File: config.mk
export PLATFORM = ihp-sg13g2
export DESIGN_NAME = pipe_stage_reg
export DESIGN_NICKNAME = d
export VERILOG_FILES = /design/src/rtl/pipe_pkg.sv /design/src/rtl/pipe_stage_reg_slot.sv /design/src/rtl/pipe_stage_reg.sv
export SDC_FILE = /design/constraint.sdc
export NUM_CORES = 1
export LEC_CHECK = 0
export ABC_AREA = 0
export BUFFER_PORTS_ARGS = -buffer_cell sg13g2_buf_2
export CAP_MARGIN = 20
export CORE_MARGIN = 20
export CORE_UTILIZATION = 35
export DETAILED_ROUTE_END_ITERATION = 8
export PLACE_DENSITY = 0.65
export RECOVER_POWER = 50
export SETUP_SLACK_MARGIN = 0.5
export SLEW_MARGIN = 20
export SYNTH_ARGS = -nofsm -noshare
export SYNTH_HDL_FRONTEND = slang
export SYNTH_SLANG_ARGS = --single-unit
File: constraint.sdc
create_clock -name Clock -period 3.5 [get_ports Clock]
set_clock_uncertainty 0.05 [all_clocks]
set_input_delay 0.7 -clock Clock [delete_from_list [all_inputs] [get_ports Clock]]
set_output_delay 0.7 -clock Clock [all_outputs]
set_load 0.01 [all_outputs]
File: src/rtl/pipe_pkg.sv
// Shared encodings for the pipeline-stage register: state codes and occupancy width.
// Latency: n/a (types and constants only).
// Backpressure: n/a.
package pipe_pkg;

  // Occupancy output width: counts 0, 1 or 2 held entries.
  localparam int OCC_W = 2;

  // Stage state. The encoding equals the number of held entries, which lets the
  // occupancy decode stay trivial. ST_FULL is never entered when the skid slot is absent.
  typedef enum logic [1:0] {
    ST_EMPTY = 2'd0,
    ST_ONE   = 2'd1,
    ST_FULL  = 2'd2
  } state_e;

  // Number of held entries for a given state.
  function automatic logic [OCC_W-1:0] occ_of(input state_e s);
    logic [OCC_W-1:0] occ;
    occ = '0;
    case (s)
      ST_EMPTY: occ = 2'd0;
      ST_ONE:   occ = 2'd1;
      ST_FULL:  occ = 2'd2;
      default:  occ = 2'd0;
    endcase
    return occ;
  endfunction

endpackage : pipe_pkg

File: src/rtl/pipe_stage_reg_slot.sv
// Payload register with load enable, used for the main and skid slots of a stage.
// Latency: loaded value visible one cycle after load_i.
// Backpressure: none; the owning stage decides when to load.
module pipe_slot #(
  parameter int               WIDTH       = 32,
  parameter logic [WIDTH-1:0] RESET_VALUE = '0
) (
  input  logic             Clock,
  input  logic             Reset,
  input  logic             load_i,
  input  logic [WIDTH-1:0] d_i,
  output logic [WIDTH-1:0] q_o
);

  logic [WIDTH-1:0] data_q;
  logic [WIDTH-1:0] data_d;

  // Next value: take the new payload only when loading, otherwise hold.
  always_comb begin
    data_d = data_q;
    if (load_i) begin
      data_d = d_i;
    end
  end

  // Payload storage; reset restores the configured reset value immediately.
  always_ff @(posedge Clock or posedge Reset) begin
    if (Reset) begin
      data_q <= RESET_VALUE;
    end else begin
      data_q <= data_d;
    end
  end

  assign q_o = data_q;

endmodule : pipe_slot

File: src/rtl/pipe_stage_reg.sv
// Valid/ready pipeline-stage register with synchronous flush and optional skid slot.
// Latency: one cycle from in_fire to Out_Valid/Out_Data.
// Backpressure: with skid, In_Ready is registered (low only when two beats held); without, In_Ready = !Out_Valid | Out_Ready.
module pipe_stage_reg
  import pipe_pkg::*;
#(
  parameter int               WIDTH       = 32,
  parameter logic [WIDTH-1:0] RESET_VALUE = '0,
  parameter int               SKID_EN     = 1
) (
  input  logic             Clock,
  input  logic             Reset,
  input  logic             Flush,
  input  logic             In_Valid,
  output logic             In_Ready,
  input  logic [WIDTH-1:0] In_Data,
  output logic             Out_Valid,
  input  logic             Out_Ready,
  output logic [WIDTH-1:0] Out_Data,
  output logic [OCC_W-1:0] Occupancy
);

  state_e           state_q;
  state_e           state_d;

  logic             in_fire;
  logic             out_fire;

  logic             main_ld;
  logic             main_from_skid;
  logic [WIDTH-1:0] main_d;
  logic [WIDTH-1:0] main_q;
  logic [WIDTH-1:0] skid_q;

  assign in_fire  = In_Valid & In_Ready;
  assign out_fire = Out_Valid & Out_Ready;

  // Output decode. With the skid slot, In_Ready comes from the state register
  // alone so the downstream stall never reaches the upstream ready in the same cycle.
  always_comb begin
    Out_Valid = (state_q != ST_EMPTY);
    Occupancy = occ_of(state_q);
    if (SKID_EN != 0) begin
      In_Ready = (state_q != ST_FULL);
    end else begin
      In_Ready = (state_q == ST_EMPTY) | Out_Ready;
    end
  end

  // Next-state and main-slot load control. Flush wins over everything except
  // reset and drops the valids only; payload registers keep their contents.
  always_comb begin
    state_d        = state_q;
    main_ld        = 1'b0;
    main_from_skid = 1'b0;
    if (Flush) begin
      state_d = ST_EMPTY;
    end else begin
      case (state_q)
        ST_EMPTY: begin
          if (in_fire) begin
            main_ld = 1'b1;
            state_d = ST_ONE;
          end
        end
        ST_ONE: begin
          if (in_fire && out_fire) begin
            main_ld = 1'b1;
          end else if (in_fire && (SKID_EN != 0)) begin
            // Downstream stalled: park the younger beat in the skid slot.
            state_d = ST_FULL;
          end else if (out_fire) begin
            state_d = ST_EMPTY;
          end
        end
        ST_FULL: begin
          // In_Ready is low here, so only the drain path exists.
          if (out_fire) begin
            main_ld        = 1'b1;
            main_from_skid = 1'b1;
            state_d        = ST_ONE;
          end
        end
        default: begin
          state_d = ST_EMPTY;
        end
      endcase
    end
  end

  // Main slot refills from upstream, or from the skid slot when draining FULL.
  always_comb begin
    main_d = In_Data;
    if (main_from_skid) begin
      main_d = skid_q;
    end
  end

  // State register.
  always_ff @(posedge Clock or posedge Reset) begin
    if (Reset) begin
      state_q <= ST_EMPTY;
    end else begin
      state_q <= state_d;
    end
  end

  pipe_slot #(
    .WIDTH       (WIDTH),
    .RESET_VALUE (RESET_VALUE)
  ) u_main (
    .Clock  (Clock),
    .Reset  (Reset),
    .load_i (main_ld),
    .d_i    (main_d),
    .q_o    (main_q)
  );

  if (SKID_EN != 0) begin : g_skid
    logic skid_ld;

    // Skid captures only when a beat arrives in ONE while downstream stalls.
    assign skid_ld = ~Flush & (state_q == ST_ONE) & in_fire & ~out_fire;

    pipe_slot #(
      .WIDTH       (WIDTH),
      .RESET_VALUE (RESET_VALUE)
    ) u_skid (
      .Clock  (Clock),
      .Reset  (Reset),
      .load_i (skid_ld),
      .d_i    (In_Data),
      .q_o    (skid_q)
    );
  end else begin : g_noskid
    assign skid_q = RESET_VALUE;
  end

  assign Out_Data = main_q;

endmodule : pipe_stage_reg

==> Implementation_results.wiki, run 1 <==
{| class="wikitable"
! Metric !! Value
|-
| Largest area contributor in the synthesized netlist || sg13g2_dfrbpq_1
|-
| Worst relative slew slack || 0.859
|-
| Sum of routed wire segments on Metal2 || 4.51 mm
|-
| Number of vias per cell after detailed routing || 5.63
|-
| Hold Startpoint || u_main.q_o[29]$_DFFE_PP0P_
|-
| Area growth from synthesis to layout || 19.5%
|-
| Number of buffers inserted to repair setup after CTS || 0
|-
| Total wire length || 9.02 mm
|-
| Amount of wire on Metal3 after detailed routing || 4.48 mm
|-
| Htree depth || 4
|-
| Core Util, Final || 0.442
|-
| Most used flip-flop cell after synthesis || sg13g2_dfrbpq_1
|-
| Detailed Routing Iterations Pass 1 || 4
|-
| Standard cell core area || 0.0144 mm2
|-
| Violations in the final reports || max-fanout violations
|-
| Tap cells || 0
|-
| Critical path's most frequent cell || sg13g2_buf_1
|-
| Number of buffers created by CTS || 17
|-
| Synth top area cells || sg13g2_dfrbpq_1, sg13g2_mux2_1, sg13g2_buf_8
|-
| Data required, critical path || 3.66 ns
|-
| Post-detailed-route DRC marker count || 0
|-
| Number of setup violations in the final report || 0
|-
| Antenna fix cells || 0
|-
| Buffer cell driving the clock tree root || sg13g2_buf_4
|-
| Post-Synthesis Cells || 188
|-
| Status || complete, but fails checks
|-
| Antenna viol nets, final || 0
|-
| Number of global-route vias before repair || 1986
|-
| Type of destination of the critical path || flip-flop
|-
| Number of library cell types mapped by synthesis || 17
|-
| Number of buffers on the longest clock path || 2
|-
| IO Port Bufs || 72
|-
| Longest individual stage delay on the worst path || 0.33 ns
|-
| Part of the cycle the worst path needs || 0.559
|-
| Top achievable clock speed || 511 MHz
|-
| Area share of the leading cell type in the synthesized netlist || 0.606
|-
| Final Hold Viols || 0
|-
| Minimum period implied by the final worst setup slack || 1.96 ns
|-
| Net count, final || 329
|-
| Total power per unit cell area || 329 mW/mm2
|-
| Largest net degree at the start of global routing || 17
|-
| Arrival time worst endpoint || 2.12 ns
|-
| Die height || 163 um
|-
| Category of the worst setup path launch point || input port
|-
| Worst IR Drop VDD || 3.27 mV
|-
| Final setup margin || 1.54 ns
|-
| Clock Pin Slew Worst Setup and Hold Paths || 0.03 ns
|-
| Setup Total Neg Slack || 0 ns
|-
| First-pass GRT wire length || 13.9 mm
|-
| Mean routed wirelength per cell || 29.7 um
|-
| Syn_nets || 225
|-
| Starting DRT DRC Count || 39
|-
| Share of final-layout standard cells stronger than drive strength 1 || 0.214
|-
| Master of the slowest instance on the critical path || sg13g2_nor2_1
|-
| Die outline width || 163 um
|-
| Launch point of the worst reg-to-reg path || state_q[1]$_DFFE_PP0P_
|-
| Cts repair resizes || 0
|-
| Transition at the pin with the smallest max-transition slack || 0.355 ns
|-
| Metal4 wirelength from detailed routing || 34 um
|-
| RSZ-0062 raised after global routing || false
|-
| Sequential-to-total area share from yosys stat || 0.606
|-
| Clock insertion delay at the later pin of the skew report || 0.33 ns
|-
| Yosys warns || 1
|-
| DIE AREA || 0.0267 mm2
|-
| Boundary Pins || 73
|-
| Top post-synthesis cells by count || sg13g2_mux2_1, sg13g2_dfrbpq_1, sg13g2_buf_8, sg13g2_buf_4, sg13g2_nor2b_1
|-
| Antenna violations before repair || 0
|-
| Pins over their fanout limit || 1
|-
| GRT Overall Usage || 0.0487
|-
| Clock sink total || 66
|-
| Hold-fix buffers, CTS || 0
|-
| Fin Hold WS || 0.264 ns
|-
| Starting density of the core || 0.370
|-
| Std-Cell Rows || 31
|-
| Startpoint-to-endpoint class of the critical path || input port to flip-flop
|-
| Total count of max-transition violations in the final report || 0
|-
| TritonCTS clock tree || done
|-
| Pleak || 0.542 uW
|-
| Crit path from || Out_Ready
|-
| Worst setup timing slack at the placement stage || 1.34 ns
|-
| Hold WC Path Type || flip-flop to flip-flop
|-
| Synth Area per Inst || 28.4 um2
|-
| Top-count cell post-synth || sg13g2_mux2_1
|-
| Maximum Capacitance Violations || 0
|-
| Cell breakdown of the critical path || buf_1, nand3b_1, nor2_1, buf_1, buf_1, mux2_1, mux2_1
|-
| Final GP Congestion || 0.544
|-
| Post-DP HPWL || 6.92 mm
|-
| GR Overflow Total || 0
|-
| Number of storage elements in the synthesis netlist || 66
|-
| Worst-path maximum fanout || 8
|-
| Total number of vias || 1711
|-
| Summed instance area of the synthesized netlist || 0.00533 mm2
|}
-- registers in the layout, summed over array words and instances (netlist names) --
name               cells
u_main.q_o            32
state_q                2
g_skid.u_skid.q_o     32
-- layout make-up --
type                    instances  area, um2
multi-input cells             111       1900
clock buffers                  17        392
inverters                       2       10.9
flip-flops and latches         66       3230
clock inverters                14       76.2
repair buffers                 94        762
fillers                       853       8030
-- path summary, 6_finish.rpt --
| kind | to | slack (ns) | cells past startpoint |
|---|---|---|---|
| min in group asynchronous | u_main.q_o[28]$_DFFE_PP0P_ | 0.62 | 2 |
| worst min register to register | u_main.q_o[29]$_DFFE_PP0P_ | 0.26 | 1 |
| worst max-delay path | u_main.q_o[22]$_DFFE_PP0P_ | 1.54 | 7 |
| worst max register to register | u_main.q_o[22]$_DFFE_PP0P_ | 1.73 | 6 |
| max in group asynchronous | state_q[1]$_DFFE_PP0P_ | 2.07 | 5 |
| worst min-delay path | u_main.q_o[29]$_DFFE_PP0P_ | 0.26 | 1 |
-- logic make-up (layout without fill, tap and decap cells) --
| group | Yosys count | count (layout) | synth area share |
|---|---|---|---|
| muxes | 96 | 96 | 0.327 |
| DFF | 66 | 66 | 0.606 |
| and+or+nand+nor | 11 | 11 | 0.0208 |
| buffers and inverters | 11 | 127 | 0.0367 |
| AOI/OAI and AO/OA | 3 | 3 | 0.00612 |
| xor gates and xnor gates | 1 | 1 | 0.00272 |
-- layout by cell type, fill, tap and decap left out, types with 2 or more instances in the layout --
cell type	n
sg13g2_buf_2	44
sg13g2_inv_1	16
sg13g2_nand3b_1	2
sg13g2_dfrbpq_1	66
sg13g2_mux2_2	2
sg13g2_buf_8	16
sg13g2_buf_1	50
sg13g2_nor2b_1	3
sg13g2_mux2_1	94
sg13g2_nor2_1	2
-- layer usage --
layer   part of all wire  GRT usage
Metal4            0.0038          0
Metal3              0.50     0.0885
Metal2              0.50      0.108
Metal5                 0          0
-- power breakdown --
part	internal, uW	switching, uW
logic	138	83.7
clock network	356	218
registers	1240	56.8
total	1740	358
-- critical path, delay by kind of cell --
| family | cells | cell delay (ns) |
|---|---|---|
| multiplexers | 2 | 0.33 |
| AND/OR/NAND/NOR | 2 | 0.48 |
| buffers and inverters | 3 | 0.61 |
-- metrics by stage --
step | cells | power [uW] | instance area (um2)
CTS | 304 | 2130 | 6430
floorplan | 188 | 1440 | 5330
detailed placement | 273 | 1550 | 5960
global route | 304 | 2180 | 6370
finish | 304 | 2100 | 6370
global placement | 273 | 1550 | 5960
Power figures use the tool's default switching activity.
==> inputs of run 2 (changes only) <==
- ABC_AREA: 0 -> 1
- PLACE_DENSITY: 0.65 -> 0.67
- clock period: 3.5 -> 1.72 ns (I/O delays scaled with it)
==> run 2 against run 1 <==
Against the previous run:
- the flow still finishes with violations (max-fanout violations)
- core utilization is 0.18 points higher
- design area is 13% higher
- synthesized cell count is 100% higher
- non-clock buffer count is 30 higher
- register-to-register slack worse by 1.3 ns
- largest power group unchanged
- highest routed layer unchanged
==> Implementation_results.wiki, run 2 <==
{| class="wikitable"
! Metric !! Value
|-
| IO Port Bufs || 72
|-
| Clock sink total || 66
|-
| Number of setup violations in the final report || 0
|-
| Antenna fix cells || 0
|-
| Sequential-to-total area share from yosys stat || 0.541
|-
| Standard cell core area || 0.0162 mm2
|-
| Total power per unit cell area || 613 mW/mm2
|-
| Mean routed wirelength per cell || 22.7 um
|-
| Maximum Capacitance Violations || 0
|-
| Worst relative slew slack || 0.913
|-
| Clock power share || 0.266
|-
| Detailed Routing Iterations Pass 1 || 4
|-
| Internal power of the cells || 3530 uW
|-
| Syn_nets || 414
|-
| Std-Cell Rows || 33
|-
| Worst-path maximum fanout || 8
|-
| Transition at the pin with the smallest max-transition slack || 0.218 ns
|-
| Pins over their fanout limit || 1
|-
| Antenna viol nets, final || 0
|-
| Number of buffers on the longest clock path || 2
|-
| GR Overflow Total || 0
|-
| Synth top area cells || sg13g2_dfrbpq_1, sg13g2_nand2_2, sg13g2_nand2_1
|-
| Area growth from synthesis to layout || 20.6%
|-
| Top-count cell post-synth || sg13g2_dfrbpq_1
|-
| Post-DP HPWL || 9.08 mm
|-
| Buffer cell driving the clock tree root || sg13g2_buf_4
|-
| Starting DRT DRC Count || 95
|-
| Data required, critical path || 1.88 ns
|-
| Clock insertion delay at the later pin of the skew report || 0.33 ns
|-
| Clock Pin Slew Worst Setup and Hold Paths || 0.03 ns
|-
| Total wire length || 11.5 mm
|-
| Final GP Congestion || 0.499
|-
| Fill cells || 1040
|-
| Synth Area per Inst || 15.9 um2
|-
| Top post-synthesis cells by count || sg13g2_dfrbpq_1, sg13g2_nand2_2, sg13g2_nand2_1, sg13g2_inv_1, sg13g2_nand3_1
|-
| Setup Total Neg Slack || 0 ns
|-
| Top achievable clock speed || 777 MHz
|-
| DIE AREA || 0.0291 mm2
|-
| Largest net degree at the start of global routing || 17
|-
| Post-Synthesis Cells || 377
|-
| Die height || 171 um
|-
| Number of vias per cell after detailed routing || 5.22
|-
| Arrival time worst endpoint || 1.45 ns
|-
| Number of library cell types mapped by synthesis || 18
|-
| Boundary Pins || 73
|-
| Final Hold Viols || 0
|-
| Hold WC Path Type || input port to flip-flop
|-
| Antenna violations before repair || 0
|-
| Number of buffers created by CTS || 17
|-
| Register share of total power || 0.596
|-
| Part of the cycle the worst path needs || 0.748
|-
| Minimum period implied by the final worst setup slack || 1.29 ns
|-
| Yosys warns || 1
|-
| Area share of the leading cell type in the synthesized netlist || 0.541
|-
| Status || complete, but fails checks
|-
| GRT Overall Usage || 0.0558
|-
| Number of global-route vias before repair || 2760
|-
| Post-detailed-route DRC marker count || 0
|-
| First-pass GRT wire length || 17.8 mm
|-
| Type of destination of the critical path || flip-flop
|-
| Tap cells || 0
|-
| Die outline width || 171 um
|-
| Number of storage elements in the synthesis netlist || 66
|-
| Starting density of the core || 0.368
|-
| Pwr Total || 4420 uW
|-
| Final Cell Area || 0.00721 mm2
|-
| Total number of vias || 2647
|-
| Filler-free cell count of the finished design || 507
|-
| Net count, final || 532
|-
| Fin Hold WS || 0.143 ns
|-
| Summed instance area of the synthesized netlist || 0.00598 mm2
|-
| Total count of max-transition violations in the final report || 0
|-
| Pleak || 0.598 uW
|-
| Placed Cells || 471
|-
| Leading cell type in the layout, fill and taps excluded || sg13g2_buf_2
|-
| Combinational group share of total power || 0.138
|-
| Cell area after placement || 0.00668 mm2
|-
| Largest area contributor in the synthesized netlist || sg13g2_dfrbpq_1
|-
| TritonCTS clock tree || done
|-
| Category of the worst setup path launch point || flip-flop
|-
| Share of final-layout standard cells stronger than drive strength 1 || 0.325
|-
| Violations in the final reports || max-fanout violations
|-
| Startpoint-to-endpoint class of the critical path || flip-flop to flip-flop
|-
| Most used cells in the layout excluding fill and tap cells || sg13g2_buf_2, sg13g2_dfrbpq_1, sg13g2_nand2_2
|-
| Worst IR Drop VDD || 9.31 mV
|-
| Reported net switching power || 891 uW
|-
| RSZ-0062 raised after global routing || true
|-
| Switching power as a share of total power || 0.201
|-
| Most used flip-flop cell after synthesis || sg13g2_dfrbpq_1
|-
| Htree depth || 4
|}
## run 2: what timing repair did
item / CTS / global route
pin swaps: 2 / 4
cloned: 0 / 0
hold endpoints to repair: 0 / 0
setup buffers: 3 / 2
endpoints found under the setup margin: 50 / 50
hold buffers: 0 / 0
gates resized for setup: 9 / 18
## run 2: worst max-delay path, stage by stage (launching register included)
cell             delay (ns)
sg13g2_dfrbpq_1        0.23
sg13g2_inv_1           0.09
sg13g2_nor2_1          0.12
sg13g2_nand3_1         0.16
sg13g2_buf_1           0.21
sg13g2_buf_1           0.17
sg13g2_nor2_1          0.08
sg13g2_a21oi_1         0.04
## run 2: path summary, 6_finish.rpt
path / start / to / slack, ns / depth (start not counted)
max: state_q[0]$_DFFE_PP0P_ / g_skid.u_skid.q_o[25]$_DFFE_PP0P_ / 0.43 / 7
min: In_Data[9] / g_skid.u_skid.q_o[9]$_DFFE_PP0P_ / 0.14 / 3
max reg2reg: state_q[0]$_DFFE_PP0P_ / g_skid.u_skid.q_o[25]$_DFFE_PP0P_ / 0.43 / 7
min reg2reg: g_skid.u_skid.q_o[31]$_DFFE_PP0P_ / g_skid.u_skid.q_o[31]$_DFFE_PP0P_ / 0.24 / 2
max in group asynchronous: Reset / u_main.q_o[7]$_DFFE_PP0P_ / 0.80 / 4
min in group asynchronous: Reset / u_main.q_o[28]$_DFFE_PP0P_ / 0.48 / 3
## run 2: cell type report
type / count / area [um2] / share of cell area
flip-flops and latches: 66 / 3240 / 0.449
repair buffers: 124 / 1060 / 0.147
clock inverters: 14 / 76.2 / 0.0106
multi-input cells: 246 / 2220 / 0.308
inverters: 40 / 225 / 0.0312
clock buffers: 17 / 392 / 0.0544
## run 2: metal layers
| layer | routed length, um | up-vias | track usage | part of all wire |
|---|---|---|---|---|
| Metal4 | 76 | 0 | 0 | 0.0066 |
| Metal5 | 0 | - | 0 | 0 |
| Metal2 | 6150 | 1142 | 0.137 | 0.53 |
| Metal1 | - | 1493 | - | - |
| Metal3 | 5270 | 12 | 0.0912 | 0.46 |
## run 2: logic make-up (layout without fill, tap and decap cells)
| kind of cell | after synthesis | count (layout) | share of synthesized area |
|---|---|---|---|
| compound gates | 65 | 65 | 0.0986 |
| buf+inv | 65 | 195 | 0.0889 |
| flops | 66 | 66 | 0.541 |
| simple gates | 181 | 181 | 0.272 |
## run 2: per-stage QoR
step | util | setup slack (ns)
after floorplan | - | 0.547
after global placement | 0.412 | 0.263
after detailed placement | 0.412 | 0.196
after CTS | 0.443 | 0.501
after global routing | 0.444 | 0.285
final | 0.444 | 0.433
## run 2: power by group through the flow
stage	registers (uW)	logic, uW	clock network (uW)
3_5_place_dp	2660	631	0
6_report	2640	609	1170
4_1_cts	2640	637	1210
3_3_place_gp	2660	611	0
5_1_grt	2660	695	1270
2_1_floorplan	2670	351	0
==> inputs of run 3 (changes only) <==
- PLACE_DENSITY: 0.67 -> 0.64
- clock period: 1.72 -> 1.25 ns (I/O delays scaled with it)
==> run 3 against run 2 <==
Against the previous run:
- the run still ends with max-fanout violations unresolved
- sequential power rose by 38%
- count of clock-buffer cells in the layout did not move
- routed wire length rose by 17%
- hold slack got worse by 0.11 ns
- critical path type unchanged
==> Implementation_results.wiki, run 3 (synthesized netlist as in run 2, its figures left out) <==
{| class="wikitable"
! Metric !! Value
|-
| Total stage count of the critical path || 7
|-
| Antenna fix cells || 0
|-
| Cell area after placement || 0.00699 mm2
|-
| Total wire length || 13.4 mm
|-
| Final Cell Area || 0.00888 mm2
|-
| Maximum Capacitance Violations || 0
|-
| Fin Hold WS || 0.0367 ns
|-
| Final setup margin || 0.136 ns
|-
| Number of global-route vias before repair || 3133
|-
| Part of the cycle the worst path needs || 0.891
|-
| Std-Cell Rows || 33
|-
| Tap cells || 0
|-
| Metal4 wirelength from detailed routing || 256 um
|-
| Arrival time worst endpoint || 1.27 ns
|-
| Top achievable clock speed || 898 MHz
|-
| Buffer cell driving the clock tree root || sg13g2_buf_4
|-
| Total count of max-transition violations in the final report || 0
|-
| Number of vias per cell after detailed routing || 5.22
|-
| Total power per unit cell area || 736 mW/mm2
|-
| IO Port Bufs || 72
|-
| Pleak || 0.532 uW
|-
| GRT Overall Usage || 0.0633
|-
| Die height || 171 um
|-
| Leading cell type in the layout, fill and taps excluded || sg13g2_buf_1
|-
| RSZ-0062 raised after global routing || true
|-
| Largest net degree at the start of global routing || 17
|-
| Final GP Congestion || 0.502
|-
| Longest individual stage delay on the worst path || 0.22 ns
|-
| Share of final-layout standard cells stronger than drive strength 1 || 0.435
|-
| Detailed Routing Iterations Pass 1 || 4
|-
| Net count, final || 606
|-
| Clock insertion delay at the later pin of the skew report || 0.34 ns
|-
| Boundary Pins || 73
|-
| Total number of vias || 3031
|-
| Mean routed wirelength per cell || 23.1 um
|-
| Number of setup violations in the final report || 0
|-
| Most used cells in the layout excluding fill and tap cells || sg13g2_buf_1, sg13g2_nand2_2, sg13g2_buf_2
|-
| Depth of the worst register-to-register path || 7
|-
| Violations in the final reports || max-fanout violations
|-
| Number of buffers created by CTS || 17
|-
| Startpoint-to-endpoint class of the critical path || flip-flop to flip-flop
|-
| Data required, critical path || 1.41 ns
|-
| GR Overflow Total || 0
|-
| Starting density of the core || 0.368
|-
| Starting DRT DRC Count || 121
|-
| Pins over their fanout limit || 1
|-
| Worst relative slew slack || 0.898
|-
| DIE AREA || 0.0291 mm2
|-
| Htree depth || 4
|-
| Sum of buffers and inverters on the critical path || 2
|-
| Status || complete, but fails checks
|-
| Area growth from synthesis to layout || 48.6%
|-
| Cell breakdown of the critical path || buf_2, nor2_2, nand2_2, nor2b_2, buf_2, nand3_1, nand2_2
|-
| Worst-path maximum fanout || 8
|-
| Post-detailed-route DRC marker count || 0
|-
| TritonCTS clock tree || done
|-
| First-pass GRT wire length || 20.3 mm
|-
| Standard cell core area || 0.0162 mm2
|-
| Clock sink total || 66
|-
| Family of cells with the greatest summed delay on the critical path || simple AND/OR/NAND/NOR gates
|-
| Final Hold Viols || 0
|-
| Amount of wire on Metal3 after detailed routing || 5.47 mm
|-
| Minimum period implied by the final worst setup slack || 1.11 ns
|-
| Category of the worst setup path launch point || flip-flop
|-
| Instance count along the most critical hold path || 3
|-
| Core Util, Final || 0.547
|-
| Worst IR Drop VDD || 12.1 mV
|-
| Clock Pin Slew Worst Setup and Hold Paths || 0.03 ns
|-
| Type of destination of the critical path || flip-flop
|-
| Transition at the pin with the smallest max-transition slack || 0.255 ns
|-
| Sum of routed wire segments on Metal2 || 7.69 mm
|-
| Number of buffers on the longest clock path || 2
|-
| Antenna viol nets, final || 0
|-
| Master of the slowest instance on the critical path || sg13g2_dfrbpq_2
|-
| Antenna violations before repair || 0
|-
| Post-DP HPWL || 9.46 mm
|-
| Worst setup timing slack at the placement stage || -0.00570 ns
|-
| Die outline width || 171 um
|-
| Hold WC Path Type || input port to flip-flop
|}
[run 3: cell count changes in the layout (fill, tap and decap cells not counted), moves of 3 or more]
cell,before,now
sg13g2_buf_1,46,87
sg13g2_nor2_2,3,34
sg13g2_buf_4,5,8
sg13g2_buf_16,0,11
sg13g2_a21oi_1,33,20
sg13g2_dfrbpq_2,1,9
sg13g2_nor2_1,33,2
sg13g2_buf_2,74,62
sg13g2_buf_8,16,46
sg13g2_a21oi_2,0,13
sg13g2_dfrbpq_1,65,57
[run 3: final timing paths]
kind | start | slack (ns) | to
setup / recovery | state_q[0]$_DFFE_PP0P_ | 0.14 | u_main.q_o[19]$_DFFE_PP0P_
hold / removal | In_Data[19] | 0.04 | g_skid.u_skid.q_o[19]$_DFFE_PP0P_
setup reg to reg | state_q[0]$_DFFE_PP0P_ | 0.14 | u_main.q_o[19]$_DFFE_PP0P_
hold reg to reg | g_skid.u_skid.q_o[25]$_DFFE_PP0P_ | 0.24 | g_skid.u_skid.q_o[25]$_DFFE_PP0P_
max in group asynchronous | Reset | 0.38 | u_main.q_o[7]$_DFFE_PP0P_
min in group asynchronous | Reset | 0.25 | g_skid.u_skid.q_o[26]$_DFFE_PP0P_
[run 3: area by class of cell]
class                      instances  area [um2]
clock inverter                    14        76.2
multi-input combinational        246        2410
fill                             923        7340
timing repair buffer             198        2520
sequential                        66        3250
inverter                          40         240
clock buffer                      17         392
[run 3: what timing repair did]
action,4_1_cts,5_1_grt
hold endpoints to repair,0,1
setup buffers,42,17
resized for setup,85,51
setup endpoints to repair,101,102
pin swaps,9,4
hold buffers,0,1
[run 3: worst min-delay path, cell delays in order]
cell	delay, ns
sg13g2_buf_2	0.06
sg13g2_nor2_2	0.05
sg13g2_a21oi_1	0.03
[run 3: report_power, final]
| part | switching [uW] | total, uW | internal (uW) |
|---|---|---|---|
| registers | 138 | 3650 | 3510 |
| clock network | 620 | 1620 | 997 |
| logic | 586 | 1270 | 683 |
| total | 1340 | 6530 | 5190 |
[run 3: routing by layer]
metal	track usage	part of all wire
Metal5	0	0
Metal3	0.0932	0.41
Metal2	0.167	0.57
Metal4	0.00253	0.019
[run 3: through the flow]
stage	power (uW)	std cells	TNS [ns]
after floorplan	4160	377	0
after CTS	6420	563	0
after global placement	4530	488	0
final	6530	581	0
after global routing	6820	581	0
after detailed placement	4560	490	-0.00570
